### src/rtl/adder16_if.sv
// Operand/result bundle for the registered 16-bit adder.
// master drives operands and observes results; slave is the adder side.
interface adder16_if;
  logic        in_valid;
  logic [15:0] a;
  logic [15:0] b;
  logic [15:0] out;
  logic        carry_out;
  logic        overflow;
  logic        out_valid;

  modport master (
    output in_valid, a, b,
    input  out, carry_out, overflow, out_valid
  );

  modport slave (
    input  in_valid, a, b,
    output out, carry_out, overflow, out_valid
  );
endinterface

### src/rtl/adder16.sv
// Registered 16-bit ripple-carry adder with carry/overflow flags; 1-cycle latency, no back-pressure.
// Results and flags hold while in_valid is low; out_valid pulses once per accepted operand pair.
module adder16 (
  input  logic      clk,
  input  logic      rst_n,
  adder16_if.slave  bus
);

  logic [16:0] c;
  logic [15:0] sum;

  assign c[0] = 1'b0;

  // Each cell is two half adders: (a,b) then (partial sum, carry-in).
  for (genvar i = 0; i < 16; i++) begin : g_cell
    logic h1_s, h1_c, h2_c;
    assign h1_s     = bus.a[i] ^ bus.b[i];
    assign h1_c     = bus.a[i] & bus.b[i];
    assign sum[i]   = h1_s ^ c[i];
    assign h2_c     = h1_s & c[i];
    assign c[i+1]   = h1_c | h2_c;
  end

  logic [15:0] out_q,   out_d;
  logic        carry_q, carry_d;
  logic        ovf_q,   ovf_d;
  logic        vld_q,   vld_d;

  always_comb begin
    out_d   = out_q;
    carry_d = carry_q;
    ovf_d   = ovf_q;
    vld_d   = bus.in_valid;
    if (bus.in_valid) begin
      out_d   = sum;
      carry_d = c[16];
      ovf_d   = c[16] ^ c[15];
    end
  end

  always_ff @(posedge clk or negedge rst_n) begin
    if (!rst_n) begin
      out_q   <= 16'h0000;
      carry_q <= 1'b0;
      ovf_q   <= 1'b0;
      vld_q   <= 1'b0;
    end else begin
      out_q   <= out_d;
      carry_q <= carry_d;
      ovf_q   <= ovf_d;
      vld_q   <= vld_d;
    end
  end

  assign bus.out       = out_q;
  assign bus.carry_out = carry_q;
  assign bus.overflow  = ovf_q;
  assign bus.out_valid = vld_q;

endmodule

### src/flat_wrapper.sv
// flat-port wrapper written by rule: the top's interface ports become plain ports
module adder16_flat 
  (clk, rst_n, bus_in_valid, bus_a, bus_b, bus_out, bus_carry_out, bus_overflow, bus_out_valid);
  adder16_if bus_i ();
  input  logic clk;
  input  logic rst_n;
  input wire logic [$bits(bus_i.in_valid)-1:0] bus_in_valid;
  input wire logic [$bits(bus_i.a)-1:0] bus_a;
  input wire logic [$bits(bus_i.b)-1:0] bus_b;
  output wire logic [$bits(bus_i.out)-1:0] bus_out;
  output wire logic [$bits(bus_i.carry_out)-1:0] bus_carry_out;
  output wire logic [$bits(bus_i.overflow)-1:0] bus_overflow;
  output wire logic [$bits(bus_i.out_valid)-1:0] bus_out_valid;
  assign bus_i.in_valid = bus_in_valid;
  assign bus_i.a = bus_a;
  assign bus_i.b = bus_b;
  assign bus_out = bus_i.out;
  assign bus_carry_out = bus_i.carry_out;
  assign bus_overflow = bus_i.overflow;
  assign bus_out_valid = bus_i.out_valid;
  adder16 u_core (.clk(clk), .rst_n(rst_n), .bus(bus_i));
endmodule
### config.mk
export PLATFORM = asap7
export DESIGN_NAME = adder16_flat
export DESIGN_NICKNAME = d
export VERILOG_FILES = /design/src/rtl/adder16_if.sv /design/src/rtl/adder16.sv /design/src/flat_wrapper.sv
export SDC_FILE = /design/constraint.sdc
export NUM_CORES = 1
export LEC_CHECK = 0
export BUFFER_PORTS_ARGS = -buffer_cell BUFx2_ASAP7_75t_R
export CAP_MARGIN = 20
export CORE_ASPECT_RATIO = 0.75
export CORE_MARGIN = 2.5
export CORE_UTILIZATION = 32
export CORNER = TC
export DETAILED_ROUTE_END_ITERATION = 12
export GPL_TIMING_DRIVEN = 0
export HOLD_SLACK_MARGIN = 3.0
export PLACE_DENSITY = 0.63
export SLEW_MARGIN = 25
export SYNTH_ARGS = -nofsm -noshare
export SYNTH_HDL_FRONTEND = slang
export SYNTH_SLANG_ARGS = --single-unit
### constraint.sdc
# times in ps, capacitances in fF
create_clock -name clk -period 870 [get_ports clk]
set_clock_uncertainty 10 [all_clocks]
set_input_delay 174 -clock clk [delete_from_list [all_inputs] [get_ports clk]]
set_output_delay 174 -clock clk [all_outputs]
set_load 1 [all_outputs]
==> results by group, run 1 <==
Run status
  – Run status: finished clean

Global route
  – Pin count of the biggest net entering global routing: 20
  – Global-route usage over all layers: 0.0332
  – Total grt overflow: 0
  – Vias in the first global route: ~1200
  – First-pass GRT wire length: 619 µm

Clocking
  – Clock sinks: 19
  – CTS tree: built
  – CTS clk-pin slew, worst paths: 31 ps
  – Post-CTS Setup Inserts: 0
  – Worst-skew pair later-pin latency: 45 ps
  – H-tree depth: 1
  – CTS-repair resized insts: 0
  – TritonCTS buffer count: 3
  – Hold buffers post-CTS: 0
  – Max clock buf depth: 2
  – Root Buffer: BUFx2

Layout
  – Post-Layout Cell Count: 234
  – Utilization after layout: 0.465
  – Inserted Diodes: 0
  – Layout area overhead: 37.9%
  – Share of cells above drive strength 1: 0.416
  – Layout Nets: 241

Floorplan
  – I/O Pins: 54
  – Die width: 13.3 µm
  – Core area: slightly below 50 µm²
  – Core Rows: 22
  – Die height: 11.2 µm
  – Die area: ~150 µm²
  – Initial core utilization: 0.337

Route
  – DRC Markers: 0
  – Vias/cell: 4.89
  – Via count: 1145
  – Avg WL per Cell: 1.68 µm
  – DRT Wirelength: 393 µm
  – Post-DRT Antenna Nets: 0
  – Iter 0 DRT Violations: 20
  – Drt pass-1 iters: 2

Pwr
  – Fraction of power consumed by sequential logic: 0.416
  – Pleak: 13.4 nW
  – Internal: 47.5 µW
  – Logic pwr share: 0.411
  – Total power: 70.7 µW
  – Max VDD drop: a little over 900 µV
  – Switching share of power: 0.329
  – PwrDens: about 3100 nW/µm²
  – Net Sw Power: around 23 µW
  – Clock power frac: 0.173

Yosys
  – Mapped Area: 16.4 µm²
  – Synth cell types: 17
  – Seq cells post-synth: 19
  – Syn_area_per_cell: 0.143 µm²
  – Register area share after synthesis: 0.438
  – Yosys Warn Count: 1
  – Syn Inst Count: 115

Critical path
  – Startpoint types: input pin
  – Worst Reg2Reg Path Length in Cells: 2
  – CP max FO: 2
  – Crit-path max cell delay: 39 ps
  – Worst Setup End Kind: register
  – WP data arrival: 846 ps
  – CP most frequent cell: FAx1
  – Slowest cell on the critical path: FAx1
  – Worst Path Required: just under 900 ps
  – Worst Path Class, Setup: in2reg

Place
  – DP HPWL: 353 µm
  – Gpl congestion: 0.498
  – PortBufs: 53
  – Placed Cells: 230

STA
  – Final TNS setup: 0 ps
  – Setup violations, final: 0
  – Max transition margin: 0.735
  – Slew at the pin closest to its max-slew limit: 84.7 ps
  – Max-slew violation count: 0
  – RSZ-0062 raised after global routing: false
  – Tcrit/Tclk final: 0.950
  – Hold Violations, Final: 0
  – Min Clock Period, post-route: ~830 ps
  – FMAX: 1.21 GHz

Hold path
  – Type of the tightest min-delay check: reg2reg
  – Hold depth: 2

Run
  – Max-cap violations: 0
## registers in the layout, summed over array words and instances, names as in the netlist
register,flops
u_core.bus.carry_out,1
u_core.bus.out,16
u_core.bus.out_valid,1
u_core.bus.overflow,1
## synth_stat cells
cell type / number / area share
INVx2: 1 / 0.0035
OAI21x1: 1 / 0.0071
OA21x2: 14 / 0.087
BUFx6f: 1 / 0.0089
DFFASRHQNx1: 19 / 0.44
BUFx3: 1 / 0.0053
FAx1: 15 / 0.19
INVx1: 35 / 0.093
NAND2x1: 13 / 0.069
AND4x1: 1 / 0.0062
OR3x2: 1 / 0.0062
TIEHIx1: 1 / 0.0027
BUFx12f: 2 / 0.032
AND4x2: 1 / 0.0071
AO21x1: 3 / 0.016
AND2x2: 1 / 0.0053
NOR2x1: 5 / 0.027
## logic make-up after synthesis
| logic type | after synthesis | synth area share |
|---|---|---|
| other | 1 | 0.00266 |
| and+or+nand+nor | 22 | 0.121 |
| adders and majority gates | 15 | 0.186 |
| DFF | 19 | 0.438 |
| AOI/OAI and AO/OA | 18 | 0.110 |
| buffers and inverters | 40 | 0.143 |
## power by group through the flow
stage,sequential [mW],combinational [mW],clock (mW)
floorplan,0.0299,0.0188,0
global route,0.0296,0.0313,0.0130
finish,0.0294,0.0291,0.0122
CTS,0.0294,0.0298,0.0125
global placement,0.0300,0.0297,0
detailed placement,0.0301,0.0298,0
## cell usage in the layout, fill, tap and decap left out, drive strengths merged
cell and n:
AND2 1, OAI21 1, FA 15, INV 36
OR3 1, NOR2 5, OA21 14, DFFASRHQN 19
AO21 3, NAND2 13, BUF 61, AND4 2
TIEHI 19
## worst max-delay path: cells and delay by family
kind | cells | cell delay, ps
AO/OA/AOI/OAI | 1 | 24
buffers and inverters | 14 | 243
AND/OR/NAND/NOR | 1 | 25
adder cells (fa/ha/maj) | 15 | 378
## metal layers
layer | vias up | wire length [µm] | global-route usage
M7 | - | 0 | 0
M6 | 0 | 0 | 0
M5 | 0 | 36 | 0.0185
M4 | 30 | 54 | 0.0239
M3 | 73 | 167 | 0.0621
M2 | 615 | 134 | 0.0596
M1 | 427 | - | -
## layout make-up
cell class / count / area (µm²)
repair buffers: 53 / 3.86
flip-flops and latches: 19 / 7.20
tie cells: 19 / 0.831
clock buffers: 4 / 0.292
well taps: 44 / 1.28
fillers: 293 / 26.1
inverters: 36 / 1.59
plain buffers: 4 / 0.758
multi-input cells: 55 / 6.85
## worst paths after layout
kind                                                       from  slack (ps)                         endpoint
worst max-delay path                                   bus_a[0]          43   u_core.bus.out[15]$_DFFE_PN0P_
worst min-delay path              u_core.bus.out[1]$_DFFE_PN0P_          60    u_core.bus.out[1]$_DFFE_PN0P_
worst min register to register    u_core.bus.out[1]$_DFFE_PN0P_          60    u_core.bus.out[1]$_DFFE_PN0P_
max in group asynchronous                                 rst_n         702    u_core.bus.out[9]$_DFFE_PN0P_
min in group asynchronous                                 rst_n         122  u_core.bus.overflow$_DFFE_PN0P_
worst max register to register  u_core.bus.overflow$_DFFE_PN0P_         744  u_core.bus.overflow$_DFFE_PN0P_
## per-stage QoR
step                      area (µm²)  hold WS (ps)  worst slack (ps)
after floorplan                 17.2          63.5              47.4
after CTS                       22.7          60.3              32.5
after detailed placement        22.4          61.9             -14.9
after global placement          22.4          61.9             -13.1
after global routing            22.7          60.6              1.01
final                           22.7          60.0              43.3
Power figures use the tool's default switching activity.
==> run 2: changes to the inputs <==
--- a/config.mk
+++ b/config.mk
@@ -5,16 +5,18 @@
 export SDC_FILE = /design/constraint.sdc
 export NUM_CORES = 1
 export LEC_CHECK = 0
-export BUFFER_PORTS_ARGS = -buffer_cell BUFx2_ASAP7_75t_R
 export CAP_MARGIN = 20
+export CELL_PAD_IN_SITES_DETAIL_PLACEMENT = 1
+export CELL_PAD_IN_SITES_GLOBAL_PLACEMENT = 1
 export CORE_ASPECT_RATIO = 0.75
 export CORE_MARGIN = 2.5
 export CORE_UTILIZATION = 32
 export CORNER = TC
 export DETAILED_ROUTE_END_ITERATION = 12
+export DONT_BUFFER_PORTS = 1
 export GPL_TIMING_DRIVEN = 0
 export HOLD_SLACK_MARGIN = 3.0
-export PLACE_DENSITY = 0.63
+export PLACE_DENSITY = 0.64
 export SLEW_MARGIN = 25
 export SYNTH_ARGS = -nofsm -noshare
 export SYNTH_HDL_FRONTEND = slang
==> results by group, run 2 (synthesis gave the netlist of run 1 again) <==
STA
  – Setup violations, final: 0
  – Tcrit/Tclk final: 0.942
  – Hold Violations, Final: 0
  – Min Clock Period, post-route: 819 ps
  – Max-slew violation count: 0
  – FMAX: 1.22 GHz
  – RSZ-0062 raised after global routing: false
  – Slew at the pin closest to its max-slew limit: 57.0 ps
  – Max transition margin: 0.822

Hold path
  – Type of the tightest min-delay check: reg2reg

Critical path
  – CP most frequent cell: FAx1
  – Reg2Reg Setup Slack: 744 ps
  – CP max FO: 2
  – Slowest cell on the critical path: FAx1
  – Worst Path Class, Setup: in2reg
  – Crit-path max cell delay: 43 ps
  – Startpoint types: input pin
  – WP data arrival: 839 ps
  – Worst Path Required: ~890 ps
  – Worst Setup End Kind: register

Layout
  – Inserted Diodes: 0
  – Design area: 18.8 µm²
  – Layout area overhead: 14.4%
  – Most frequent cells in the layout: INVx1 (35), DFFASRHQNx1 (19), TIEHIx1 (19)
  – Utilization after layout: 0.386
  – Max reg flops: 16
  – Layout Nets: 188
  – Post-Layout Cell Count: between 150 and 200
  – Share of cells above drive strength 1: 0.190
  – Commonest non-fill, non-tap cell in the layout: INVx1

Clocking
  – H-tree depth: 1
  – Post-CTS Setup Inserts: 0
  – CTS clk-pin slew, worst paths: around 33 ps
  – Worst-skew pair later-pin latency: about 46 ps
  – CTS tree: built
  – CTS-repair resized insts: 0
  – Clock sinks: 19
  – TritonCTS buffer count: 3
  – Hold buffers post-CTS: 0
  – Root Buffer: BUFx2
  – Max clock buf depth: 2

Floorplan
  – Core Rows: 22
  – I/O Pins: between 50 and 60
  – Die width: around 13 µm
  – Initial core utilization: 0.337
  – Die height: ~11 µm
  – Die area: 149 µm²
  – Core area: 48.8 µm²

Pwr
  – Total power: 62.6 µW
  – Max VDD drop: about 640 µV
  – Pleak: 9.76 nW
  – PwrDens: 3330 nW/µm²

Route
  – DRT Wirelength: slightly above 400 µm
  – Vias/cell: 5.33
  – Via count: 965
  – Post-DRT Antenna Nets: 0
  – DRC Markers: 0
  – Iter 0 DRT Violations: 28
  – Avg WL per Cell: approximately 2.3 µm
  – Drt pass-1 iters: 2

Run status
  – Run status: finished clean

Run
  – Max-cap violations: 0

Place
  – Gpl congestion: 0.511
  – Cell Area, Placed: 18.5 µm²
  – DP HPWL: 355 µm
  – PortBufs: 0
  – Placed Cells: 177

Global route
  – Total grt overflow: 0
  – First-pass GRT wire length: 603 µm
  – Global-route usage over all layers: 0.0342
  – Pin count of the biggest net entering global routing: 20
  – Vias in the first global route: 1027
run 2: final timing paths:
kind / start / to / cells past startpoint
hold / removal: u_core.bus.out[0]$_DFFE_PN0P_ / u_core.bus.out[0]$_DFFE_PN0P_ / 2
setup reg to reg: u_core.bus.out[12]$_DFFE_PN0P_ / u_core.bus.out[12]$_DFFE_PN0P_ / 2
min in group asynchronous: rst_n / u_core.bus.overflow$_DFFE_PN0P_ / 0
setup / recovery: bus_a[0] / u_core.bus.out[15]$_DFFE_PN0P_ / 30
max in group asynchronous: rst_n / u_core.bus.out[15]$_DFFE_PN0P_ / 0
hold reg to reg: u_core.bus.out[0]$_DFFE_PN0P_ / u_core.bus.out[0]$_DFFE_PN0P_ / 2
run 2: per-layer routing:
metal,track usage,routed length (µm),share of wire,vias up
M7,0,0,0,-
M6,0,0,0,0
M5,0.0323,66,0.16,0
M4,0.0317,66,0.16,33
M3,0.0580,165,0.40,79
M2,0.0507,111,0.27,532
M1,-,-,-,321
run 2: per-stage QoR:
stage / TNS (ps) / hold WS (ps) / worst slack [ps]
3_3_place_gp: 0 / 65.6 / 10.8
5_1_grt: 0 / 66.5 / 14.9
3_5_place_dp: -10.7 / 65.8 / -10.7
6_report: 0 / 64.7 / 50.8
2_1_floorplan: 0 / 63.5 / 47.4
4_1_cts: 0 / 64.7 / 39.5
run 2: critical path, delay by kind of cell:
family	cells	cell delay (ps)
AO/OA/AOI/OAI	1	26
adder cells (fa/ha/maj)	15	386
buffers and inverters	13	229
AND/OR/NAND/NOR	1	21
run 2: cell type report:
class / count / area [µm²]
clock buffers: 4 / 0.292
flip-flops and latches: 19 / 7.20
plain buffers: 4 / 0.758
multi-input cells: 55 / 6.85
fillers: 303 / 29.9
tie cells: 19 / 0.831
well taps: 44 / 1.28
inverters: 36 / 1.59
run 2: where the power goes:
group	leakage, nW	internal, mW	switching, mW
Sequential	3.48	0.0277	0.00159
Clock	0.273	0.00470	0.00797
Combinational	6.01	0.00963	0.0110
Total	9.76	0.0421	0.0206
==> run 3: changes to the inputs <==
--- a/config.mk
+++ b/config.mk
@@ -16,7 +16,7 @@
 export DONT_BUFFER_PORTS = 1
 export GPL_TIMING_DRIVEN = 0
 export HOLD_SLACK_MARGIN = 3.0
-export PLACE_DENSITY = 0.64
+export PLACE_DENSITY_LB_ADDON = 0.3
 export SLEW_MARGIN = 25
 export SYNTH_ARGS = -nofsm -noshare
 export SYNTH_HDL_FRONTEND = slang
==> results by group, run 3 (synthesis gave the netlist of run 1 again) <==
Route
  – Vias/cell: roughly 5.4
  – DRC Markers: 0
  – Via count: 983
  – Avg WL per Cell: between 2 and 2.5 µm
  – Post-DRT Antenna Nets: 0
  – Drt pass-1 iters: 2
  – Iter 0 DRT Violations: 35
  – DRT Wirelength: about 410 µm

Layout
  – Max reg flops: 16
  – Inserted Diodes: 0
  – Commonest non-fill, non-tap cell in the layout: INVx1
  – Layout area overhead: 15.2%
  – Most frequent cells in the layout: INVx1 (35), DFFASRHQNx1 (19), TIEHIx1 (19)
  – Share of cells above drive strength 1: 0.190
  – Layout Nets: 188
  – Post-Layout Cell Count: 181
  – Fillers: just under 300

Critical path
  – Worst Reg2Reg Path Length in Cells: 2
  – RR Endpoint: u_core.bus.out[6]$_DFFE_PN0P_
  – Reg2Reg Setup Slack: around 740 ps
  – R2R Path Start: u_core.bus.out[6]$_DFFE_PN0P_
  – Crit path launch: bus_a[0]
  – Worst Path Required: a little under 900 ps
  – Worst Setup End Kind: register
  – Worst Path Class, Setup: in2reg
  – CP most frequent cell: FAx1
  – CP max FO: 2
  – Crit-path max cell delay: 38 ps
  – Slowest cell on the critical path: FAx1
  – CP endpoint: u_core.bus.out[15]$_DFFE_PN0P_
  – Startpoint types: input pin
  – WP data arrival: 832 ps

Clocking
  – Worst-skew pair later-pin latency: about 46 ps
  – CTS-repair resized insts: 0
  – Clock sinks: 19
  – Max clock buf depth: 2
  – CTS tree: built
  – CTS clk-pin slew, worst paths: around 37 ps
  – TritonCTS buffer count: 3
  – Hold buffers post-CTS: 0
  – Root Buffer: BUFx2
  – H-tree depth: 1
  – Post-CTS Setup Inserts: 0

Pwr
  – Switching share of power: 0.317
  – Internal: 45.7 µW
  – Net Sw Power: 21.2 µW
  – Fraction of power consumed by sequential logic: 0.438
  – Pleak: 9.99 nW
  – PwrDens: 3540 nW/µm²
  – Max VDD drop: approximately 860 µV
  – Logic pwr share: 0.309
  – Clock power frac: 0.253

Place
  – DP HPWL: approximately 360 µm
  – Gpl congestion: 0.509
  – PortBufs: 0
  – Worst slack at placement: -2.68 ps
  – Placed Cells: 177

Floorplan
  – Core Rows: 22
  – Die height: about 11 µm
  – Core area: 48.8 µm²
  – Die width: 13.3 µm
  – Die area: around 150 µm²
  – I/O Pins: 54
  – Initial core utilization: 0.337

Hold path
  – Min-delay src: u_core.bus.out[13]$_DFFE_PN0P_
  – Type of the tightest min-delay check: reg2reg
  – Hold depth: 2

STA
  – Setup violations, final: 0
  – Final TNS setup: 0 ps
  – RSZ-0062 raised after global routing: false
  – Max-slew violation count: 0
  – Max transition margin: 0.830
  – Slew at the pin closest to its max-slew limit: 54.3 ps
  – FMAX: 1.23 GHz
  – Min Clock Period, post-route: 813 ps
  – Tcrit/Tclk final: 0.934
  – Hold Violations, Final: 0
  – Setup ws final: between 50 and 60 ps

Run
  – Max-cap violations: 0

Run status
  – Run status: finished clean

Global route
  – Global-route usage over all layers: 0.0346
  – First-pass GRT wire length: 620 µm
  – Pin count of the biggest net entering global routing: 20
  – Vias in the first global route: 1071
  – Total grt overflow: 0
run 3: changes by cell type in the layout (fill, tap and decap cells not counted):
cell and change:
BUFx10 +1, BUFx2 -1
run 3: per-stage QoR:
step                 util  power, mW  area [µm²]  hold slack (ps)
global route        0.388     0.0697        18.9             68.1
finish              0.388     0.0670        18.9             63.8
detailed placement  0.380     0.0513        18.5             66.5
global placement    0.380     0.0509        18.5             65.5
CTS                 0.388     0.0678        18.9             65.1
floorplan               -     0.0487        17.2             63.5
run 3: final cells by class:
cell class | count | area, µm² | share of cell area
Sequential cell | 19 | 7.20 | 0.380
Multi-Input combinational cell | 55 | 6.85 | 0.362
Inverter | 36 | 1.59 | 0.0839
Tap cell | 44 | 1.28 | 0.0677
Tie cell | 19 | 0.831 | 0.0439
Buffer | 4 | 0.758 | 0.0400
Clock buffer | 4 | 0.423 | 0.0223
run 3: routing by layer:
layer / routed length, µm / GRT usage / part of all wire
M2: 119 / 0.0549 / 0.29
M3: 168 / 0.0602 / 0.41
M4: 67 / 0.0291 / 0.16
M5: 56 / 0.0292 / 0.14
M6: 0 / 0 / 0
M7: 0 / 0 / 0
run 3: worst min path at each step:
stage	end	slack, ps
after floorplan	u_core.bus.carry_out$_DFFE_PN0P_	64
after global placement	u_core.bus.carry_out$_DFFE_PN0P_	66
after detailed placement	u_core.bus.carry_out$_DFFE_PN0P_	66
after CTS	u_core.bus.carry_out$_DFFE_PN0P_	65
after global routing	u_core.bus.out[1]$_DFFE_PN0P_	68
final	u_core.bus.out[13]$_DFFE_PN0P_	64
run 3: worst max-delay path, delay by kind of cell:
family / cells / cell delay [ps]
adder cells (fa/ha/maj): 15 / 380
AO/OA/AOI/OAI: 1 / 25
buffers and inverters: 13 / 229
AND/OR/NAND/NOR: 1 / 21
run 3: power by group through the flow:
stage	clock network (mW)	registers (mW)	logic (mW)
after floorplan	0	0.0299	0.0188
after global placement	0	0.0301	0.0208
after detailed placement	0	0.0301	0.0212
after CTS	0.0171	0.0294	0.0213
after global routing	0.0178	0.0296	0.0223
final	0.0169	0.0293	0.0207
